==> src/rtl/rr_sel_arbiter.sv <==
// rtl/rr_sel_arbiter.sv - four-way round-robin arbiter with bounded tenure and break-before-make gap
module rr_sel_arbiter #(
    parameter int MAX_HOLD = 8,
    parameter int CNT_W    = 8
) (
    input  logic       clk,
    input  logic       rst_n,
    input  logic       arb_en,
    input  logic [3:0] req,
    input  logic       owner_release,
    output logic [1:0] sel,
    output logic       sel_valid,
    output logic       timeout,
    output logic       busy
);

    localparam logic [1:0] ST_IDLE  = 2'd0;
    localparam logic [1:0] ST_GRANT = 2'd1;
    localparam logic [1:0] ST_GAP   = 2'd2;

    logic [1:0]       state;
    logic [1:0]       last;
    logic [CNT_W-1:0] hold_cnt;
    logic [1:0]       pick;
    logic             found;
    logic [1:0]       idx;
    logic             hold_limit;
    logic             tenure_end;

    // Scan last+1 .. last+4 (mod 4); the final step revisits last itself.
    always_comb begin
        found = 1'b0;
        pick  = last;
        idx   = last;
        for (int i = 1; i <= 4; i++) begin
            idx = last + 2'(i);
            if (!found && req[idx]) begin
                found = 1'b1;
                pick  = idx;
            end
        end
    end

    assign hold_limit = (hold_cnt == CNT_W'(MAX_HOLD - 1));
    assign tenure_end = owner_release || !req[sel] || hold_limit || !arb_en;

    always_ff @(posedge clk or negedge rst_n) begin
        if (!rst_n) begin
            state     <= ST_IDLE;
            sel       <= 2'b00;
            sel_valid <= 1'b0;
            timeout   <= 1'b0;
            busy      <= 1'b0;
            last      <= 2'b11;
            hold_cnt  <= '0;
        end else begin
            timeout <= 1'b0;
            case (state)
                ST_IDLE: begin
                    if (arb_en && found) begin
                        state     <= ST_GRANT;
                        sel       <= pick;
                        sel_valid <= 1'b1;
                        last      <= pick;
                        hold_cnt  <= '0;
                        busy      <= 1'b1;
                    end
                end
                ST_GRANT: begin
                    if (!arb_en) begin
                        state     <= ST_IDLE;
                        sel_valid <= 1'b0;
                        busy      <= 1'b0;
                    end else if (tenure_end) begin
                        // Release beats the hold limit when both land on the same cycle.
                        state     <= ST_GAP;
                        sel_valid <= 1'b0;
                        timeout   <= hold_limit && !owner_release && req[sel];
                    end else begin
                        hold_cnt <= hold_cnt + 1'b1;
                    end
                end
                ST_GAP: begin
                    state <= ST_IDLE;
                    busy  <= 1'b0;
                end
                default: begin
                    state     <= ST_IDLE;
                    sel_valid <= 1'b0;
                    busy      <= 1'b0;
                end
            endcase
        end
    end

endmodule
==> config.mk <==
export PLATFORM = ihp-sg13g2
export DESIGN_NAME = rr_sel_arbiter
export DESIGN_NICKNAME = d
export VERILOG_FILES = /design/src/rtl/rr_sel_arbiter.sv
export SDC_FILE = /design/constraint.sdc
export NUM_CORES = 1
export LEC_CHECK = 0
export ABC_AREA = 1
export ABC_CLOCK_PERIOD_IN_PS = 2040
export BUFFER_PORTS_ARGS = -buffer_cell sg13g2_buf_4
export CAP_MARGIN = 20
export CORE_AREA = 17 17 80 83
export DETAILED_ROUTE_END_ITERATION = 10
export DIE_AREA = 0 0 97 100
export PLACE_DENSITY = 0.7
export SYNTH_ARGS = -nofsm -noshare
export SYNTH_HDL_FRONTEND = slang
export SYNTH_SLANG_ARGS = --single-unit
export TNS_END_PERCENT = 100
==> constraint.sdc <==
create_clock -name clk -period 2.04 [get_ports clk]
set_input_delay 0 -clock clk [delete_from_list [all_inputs] [get_ports clk]]
set_output_delay 0 -clock clk [all_outputs]
set_load 0.02 [all_outputs]
==> impl_metrics.toml, run 1 <==
[global_route]
grt_use_total_pct = 5.10
grt_max_degree = 9
grt_pass1_wl_um = 5310
grt_pass1_vias = 934
grt_overflow = 0
antenna_found_initial = 0

[layout]
drive_above_1_share_pct = 17.5
diodes = 0
area.growth.synth_to_final_pct = 11.5
final_cell_mix = "nand2_1, nor2_1, dfrbpq_1, inv_1, buf_4"
post-route-util_pct = 56.8
nNetsFinal = 173
mostFrequentLayoutCell = "nand2_1"

[synthesis]
avgSynthCellArea_um2 = 13.5
synth.cell_area_um2 = 1920
synth-simple-area-share_pct = 38.0
synth_comb_area_leader = "simple AND/OR/NAND/NOR gates"
ys_warn_count = 1
synthesis.nets = 150
synth_xor_area_share_pct = 1.51
ys_types = 21
netlist_instances = 142
ys_ff_latch = 17
synth_compound_area_share_pct = 7.83
muxShareOfSynthArea_pct = 0
ys_seq_area_share_pct = 43.3

[timing]
max_freq_mhz = 628
fin_crit_ps = 1590
slew_viol_final = 0
skew_ps = 11.1
fin_crit_sh_pct = 78.1
rsz0062_at_grt = "no"
tns_ps = 0
setup_slack_ps = 446
finalHoldViolCount = 0
setup_viol = 0
tightest_slew_ps = 292
fanout_violations = 0
maxSlewHeadroom_pct = 88.3

[clock_network]
ctsResizeCount = 0
cts_max_level = 2
root_buffer = "buf_2"
cts_buffer_depth = 2
cts_made_buffers = 5
cts_tree = "built"
clkSinkCount = 17
clkLatencyLatePin_ps = 190
clk_pin_slew_ps = 60
cts_setup_buffers = 0
cts_hold_buf = 2

[drt]
drtIter0Drc = 66
metal2_length_um = 1580
dr_wl_metal3_um = 1370
routed-via-count = 942
vias_per_cell = 5.67
antenna_left = 0
drt_wl_total_um = 3080
wl_per_cell_um = 18.6
wl_metal4_um = 130
route.detailed.drc = 0
dr.pass1.iters = 4
top_layer_used = "Metal4"

[floorplanning]
pin_count = 13
die_w_um = 97
die_height_um = 100
initial_core_util_pct = 51.0
die_area_um2 = 9700
core_area_um2 = 3770
std_cell_rows = 16
tapCellCount = 0

[worst_setup_path]
startpoint_type = "register"
r2r_start = "last[0]$_DFFE_PN1P_"
arrival_ps = 1660
end_kind = "register"
crit_required_ps = 2100
crit_start = "last[0]$_DFFE_PN1P_"
crit_fanout = 8
path_class = "register to register"

[status]
outcome = "completed"

[worst_hold_path]
hp-start = "owner_release"
hold_class = "input pin to register"

[power]
power_w = 0.00124
power_leakage_nw = 113
ir_drop_mv = 3.51
power-per-cell-area_nw_per_um2 = 577

[placement]
dpl.hpwl_um = 2400
place_congestion = 0.450
dp_slack_ps = 491
portBuffers = 12

[job]
maxCapViolCount = 0
registers in the layout, indices dropped and copies added, names as in the netlist:
signal,flops
busy,1
hold_cnt,8
last,2
sel,2
sel_valid,1
state,2
timeout,1
cell type report:
cell class | count | area, µm²
clock buffers | 5 | 45.4
clock inverters | 3 | 16.3
fillers | 210 | 1630
inverters | 14 | 96.2
multi-input cells | 108 | 911
flip-flops and latches | 17 | 833
repair buffers | 19 | 243
critical path: stages (launching register included):
cell	delay, ps
dfrbpq_1	340
xor2_1	220
nand2_1	130
nand2_2	80
a21oi_2	50
nand2_2	50
nand3_1	250
nand2_2	70
buf_1	160
nand2_1	80
nand2_1	40
report_power, final:
part | switching (W) | total (W) | internal (W)
Sequential | 0.0000626 | 0.000644 | 0.000581
Clock | 0.0000761 | 0.000129 | 0.0000531
Combinational | 0.000282 | 0.000465 | 0.000182
worst paths after layout:
path | endpoint | slack, ps | depth (start not counted)
min | timeout$_DFF_PN0_ | 50 | 4
min in group asynchronous | hold_cnt[0]$_DFFE_PN0P_ | 370 | 2
max | hold_cnt[6]$_DFFE_PN0P_ | 450 | 10
max reg2reg | hold_cnt[6]$_DFFE_PN0P_ | 450 | 10
min reg2reg | busy$_DFFE_PN0P_ | 290 | 2
max in group asynchronous | sel_valid$_DFFE_PN0P_ | 1380 | 3
synthesized netlist by cell type (all sizes together):
| cell type | n | area share, % |
|---|---|---|
| nor2 | 20 | 7.9 |
| xor2 | 1 | 0.75 |
| nor2b | 5 | 2.4 |
| nor3 | 8 | 3.8 |
| a21oi | 8 | 4.1 |
| nand2 | 45 | 18 |
| dfrbpq | 17 | 43 |
| buf | 3 | 4.3 |
| o21ai | 8 | 3.8 |
| nand3 | 10 | 4.7 |
| nand4 | 2 | 1.1 |
| xnor2 | 1 | 0.75 |
| inv | 14 | 5.0 |
per-layer routing:
| layer | track usage (%) | vias to the layer above |
|---|---|---|
| Metal1 | - | 512 |
| Metal2 | 12.5 | 407 |
| Metal3 | 8.28 | 23 |
| Metal4 | 0.320 | 0 |
| Metal5 | 0 | - |
stage by stage:
step,std cells,cell area (µm²),hold WS [ps]
2_1_floorplan,142,1920,97.0
3_3_place_gp,156,2050,200
3_5_place_dp,156,2050,203
4_1_cts,166,2140,51.3
5_1_grt,166,2140,57.4
6_report,166,2140,46.3
cells by family after synthesis:
family | after synthesis
AND/OR/NAND/NOR | 90
XOR/XNOR | 2
flip-flops | 17
buffers and inverters | 17
AO/OA/AOI/OAI | 16
(Power assumes the default switching activity.)
==> inputs of run 2 (changes only) <==
Settings changed: ABC_CLOCK_PERIOD_IN_PS 2040 to 1600.
Clock period 2.04 ns to 1.6 ns, I/O delays scaled along.
==> run 2 against run 1 <==
  * Count of clock-buffer cells in the layout unchanged
  * Worst setup slack got worse by 280 ps
  * Wire length up 1.8%
  * Clock skew shrank 2.7 ps
  * Sequential power increased by 28%
  * Critical endpoint is now hold_cnt[0]$_DFFE_PN0P_
  * Die area stayed put
  * Via count shrank 1.8%
==> impl_metrics.toml, run 2 (same netlist as run 1, synthesis figures left out) <==
[status]
outcome = "completed"

[timing]
slew_viol_final = 0
skew_ps = 8.35
max_freq_mhz = 697
maxSlewHeadroom_pct = 90.0
fin_crit_sh_pct = 89.7
tns_ps = 0
setup_viol = 0
finalHoldViolCount = 0
fanout_violations = 0
fin_crit_ps = 1440
worst_hold_slack_ps = 59.6
rsz0062_at_grt = "no"
tightest_slew_ps = 250

[floorplanning]
initial_core_util_pct = 51.0
pin_count = 13
die_w_um = 97
die_area_um2 = 9700
std_cell_rows = 16
tapCellCount = 0
core_area_um2 = 3770
die_height_um = 100

[worst_setup_path]
r2r_slack_ps = 160
path_class = "register to register"
startpoint_type = "register"
r2r_start = "last[0]$_DFFE_PN1P_"
crit_slowest_cell = "dfrbpq_1"
arrival_ps = 1500
worst_r2r_path_depth = 10
crit_end = "hold_cnt[0]$_DFFE_PN0P_"
cp.depth = 10
crit_required_ps = 1670
critical-path-max-stage-delay_ps = 340
crit_start = "last[0]$_DFFE_PN1P_"
cp_cell_sequence = "xor2_1 > nand2_1 > nand2_2 > a21oi_2 > nand2_2 > nand3_1 > nand2_2 > buf_1 > nand2_1 > nand2_1"
end_kind = "register"
path_buf_inv = 1
crit_family = "simple AND/OR/NAND/NOR gates"
regToRegEndpoint = "hold_cnt[0]$_DFFE_PN0P_"
crit_fanout = 8

[clock_network]
ctsResizeCount = 0
clkSinkCount = 17
cts_tree = "built"
cts_made_buffers = 5
cts_hold_buf = 0
clk_pin_slew_ps = 60
root_buffer = "buf_2"
cts_buffer_depth = 2
clkLatencyLatePin_ps = 180
cts_max_level = 2
cts_setup_buffers = 0

[drt]
wl_per_cell_um = 18.8
wl_metal4_um = 71
drtIter0Drc = 40
vias_per_cell = 5.54
metal2_length_um = 1660
dr_wl_metal3_um = 1410
drt_wl_total_um = 3140
dr.pass1.iters = 4
route.detailed.drc = 0
routed-via-count = 925
antenna_left = 0

[global_route]
grt_overflow = 0
antenna_found_initial = 0
grt_max_degree = 9
grt_pass1_wl_um = 5210
grt_pass1_vias = 930
grt_use_total_pct = 4.94

[layout]
area.growth.synth_to_final_pct = 11.9
n_fill_cell = 219
largest_reg_flops = 8
seqCellArea_um2 = 833
mostFrequentLayoutCell = "nand2_1"
final_cell_mix = "nand2_1, nor2_1, dfrbpq_1, inv_1, buf_4"
drive_above_1_share_pct = 17.4
regMostFlops = "hold_cnt"
stdcell_count = 167
post-route-util_pct = 57.0
nNetsFinal = 174
diodes = 0
multi_input_area_um2 = 911

[power]
combPwrFrac_pct = 37.8
swShare_pct = 34.0
clockPowerShare_pct = 10.1
power-per-cell-area_nw_per_um2 = 736
internal_power_w = 0.00104
switching_power_w = 0.000539
p_seq_share_pct = 52.1
power_leakage_nw = 110
ir_drop_mv = 5.65

[placement]
place_inst = 157
place_congestion = 0.450
dpl.hpwl_um = 2460
portBuffers = 12

[worst_hold_path]
hold_class = "input pin to register"

[job]
maxCapViolCount = 0
[run 2: worst min-delay path: cells and delay by family]
| family | cells | cell delay [ps] |
|---|---|---|
| buffers and inverters | 1 | 60 |
| AND/OR/NAND/NOR | 3 | 130 |
[run 2: cell type report]
class,count,share of cell area [%]
repair buffers,20,11.6
multi-input cells,108,42.3
clock inverters,3,0.759
inverters,14,4.47
flip-flops and latches,17,38.7
clock buffers,5,2.11
[run 2: stage by stage]
| stage | power [W] | area [µm²] | setup WS [ps] |
|---|---|---|---|
| after global routing | 0.00170 | 2150 | 27.3 |
| after CTS | 0.00159 | 2120 | 166 |
| final | 0.00158 | 2150 | 164 |
| after global placement | 0.00141 | 2060 | 264 |
| after detailed placement | 0.00143 | 2060 | 191 |
| after floorplan | 0.00131 | 1920 | 473 |
[run 2: power by group through the flow]
stage	logic (W)	clock network (W)	registers, W
floorplan	0.000487	0	0.000826
global placement	0.000581	0	0.000827
detailed placement	0.000596	0	0.000832
CTS	0.000601	0.000167	0.000824
global route	0.000680	0.000187	0.000836
finish	0.000598	0.000160	0.000825
[run 2: worst min-delay path by stage]
stage / from / end / slack, ps / depth (start not counted)
floorplan: rst_n / busy$_DFFE_PN0P_ / 100 / 0
global placement: rst_n / hold_cnt[1]$_DFFE_PN0P_ / 200 / 1
detailed placement: rst_n / hold_cnt[1]$_DFFE_PN0P_ / 200 / 1
CTS: rst_n / hold_cnt[1]$_DFFE_PN0P_ / 7 / 1
global route: owner_release / timeout$_DFF_PN0_ / 60 / 4
finish: owner_release / timeout$_DFF_PN0_ / 60 / 4
[run 2: layer usage]
| metal | global-route usage [%] | vias to the layer above | share of wire [%] |
|---|---|---|---|
| Metal2 | 12.6 | 392 | 53 |
| Metal1 | - | 513 | - |
| Metal3 | 7.82 | 20 | 45 |
| Metal5 | 0 | - | 0 |
| Metal4 | 0 | 0 | 2.3 |
==> inputs of run 3 (changes only) <==
==> constraint.sdc (replaced) <==
create_clock -name clk -period 1.6 [get_ports clk]
set_input_delay 0.16 -clock clk [delete_from_list [all_inputs] [get_ports clk]]
set_output_delay 0.16 -clock clk [all_outputs]
set_load 0.02 [all_outputs]
==> run 3 against run 2 <==
  * Wire length decreased by 4.1%
  * Core utilization decreased by 0.87 points
  * Sequential power decreased by 0.8%
  * Register-to-register slack improved by 20 ps
  * Flip-flop and latch count unchanged
  * Clock power increased by 2%
  * Worst setup slack improved by 20 ps
  * Critical path depth unchanged
  * First-iteration DRC count increased by 53%
==> impl_metrics.toml, run 3 (same netlist as run 1, synthesis figures left out) <==
[global_route]
grt_max_degree = 9
grt_pass1_vias = 951
grt_use_total_pct = 4.99
antenna_found_initial = 0
grt_pass1_wl_um = 5260
grt_overflow = 0

[power]
ir_drop_mv = 8.09
power_w = 0.00158
power-per-cell-area_nw_per_um2 = 744
power_leakage_nw = 112

[worst_setup_path]
critical-path-max-stage-delay_ps = 340
end_kind = "register"
crit_family = "simple AND/OR/NAND/NOR gates"
worst_r2r_path_depth = 10
path_class = "register to register"
arrival_ps = 1480
r2r_slack_ps = 180
crit_required_ps = 1670
startpoint_type = "register"
path_buf_inv = 1
crit_fanout = 8
cp.depth = 10
crit_slowest_cell = "dfrbpq_1"
cp_cell_sequence = "xor2_1 > nand2_1 > nand2_2 > a21oi_2 > nand2_2 > nand3_1 > nand2_2 > buf_1 > nand2_1 > nand2_1"

[placement]
dpl.hpwl_um = 2430
place_inst = 157
portBuffers = 12
postPlaceCellArea_um2 = 2060
place_congestion = 0.450

[timing]
tns_ps = 0
finalHoldViolCount = 0
fin_crit_sh_pct = 88.5
fin_crit_ps = 1420
skew_ps = 8.74
slew_viol_final = 0
fanout_violations = 0
setup_viol = 0
rsz0062_at_grt = "no"
maxSlewHeadroom_pct = 90.4
tightest_slew_ps = 241
max_freq_mhz = 706

[clock_network]
cts_hold_buf = 0
ctsResizeCount = 0
cts_tree = "built"
clk_pin_slew_ps = 60
cts_setup_buffers = 0
cts_max_level = 2
clkSinkCount = 17
cts_made_buffers = 5
clkLatencyLatePin_ps = 180
cts_buffer_depth = 2
root_buffer = "buf_2"

[floorplanning]
core_area_um2 = 3770
die_w_um = 97
die_height_um = 100
initial_core_util_pct = 51.0
tapCellCount = 0
std_cell_rows = 16
die_area_um2 = 9700
pin_count = 13

[drt]
vias_per_cell = 5.43
wl_per_cell_um = 18.2
drtIter0Drc = 61
routed-via-count = 896
drt_wl_total_um = 3010
dr.pass1.iters = 4
route.detailed.drc = 0
antenna_left = 0

[layout]
regMostFlops = "hold_cnt"
fin_area_um2 = 2120
final_cell_mix = "nand2_1, nor2_1, dfrbpq_1, inv_1, buf_4"
nNetsFinal = 172
mostFrequentLayoutCell = "nand2_1"
post-route-util_pct = 56.2
diodes = 0
largest_reg_flops = 8
area.growth.synth_to_final_pct = 10.2
stdcell_count = 165
drive_above_1_share_pct = 17.6
n_fill_cell = 222

[worst_hold_path]
hold_class = "input pin to async pin"

[status]
outcome = "completed"

[job]
maxCapViolCount = 0
[run 3: changes by cell type in the layout (fill, tap and decap cells not counted), sizes merged]
cell	delta
dlygate4sd3	-2
[run 3: final cells by class]
type | count | area, µm² | area share, %
Timing Repair Buffer | 18 | 218 | 10.3
Sequential cell | 17 | 833 | 39.3
Clock inverter | 3 | 16.3 | 0.771
Inverter | 14 | 96.2 | 4.54
Multi-Input combinational cell | 108 | 911 | 43.0
Clock buffer | 5 | 45.4 | 2.14
[run 3: path summary, 6_finish.rpt]
path                                       start                 endpoint
hold / removal                             rst_n  hold_cnt[7]$_DFFE_PN0P_
min in group clk                          arb_en     state[1]$_DFFE_PN0P_
setup reg to reg             last[0]$_DFFE_PN1P_  hold_cnt[3]$_DFFE_PN0P_
setup / recovery             last[0]$_DFFE_PN1P_  hold_cnt[3]$_DFFE_PN0P_
hold reg to reg            sel_valid$_DFFE_PN0P_    sel_valid$_DFFE_PN0P_
max in group asynchronous                  rst_n         busy$_DFFE_PN0P_
[run 3: per-layer routing]
metal	global-route usage [%]	part of all wire [%]	wire (µm)	up-vias
Metal1	-	-	-	511
Metal2	12.7	55	1640	373
Metal3	7.94	44	1330	12
Metal4	0	1.4	42	0
Metal5	0	0	0	-
[run 3: stage by stage]
stage,hold slack (ps),worst slack [ps]
global route,138,23.8
floorplan,257,473
detailed placement,280,217
global placement,276,277
CTS,158,182
finish,164,184
[run 3: power breakdown]
part | internal, W | switching, W
Clock | 0.0000677 | 0.0000961
Sequential | 0.000741 | 0.0000769
Combinational | 0.000232 | 0.000362
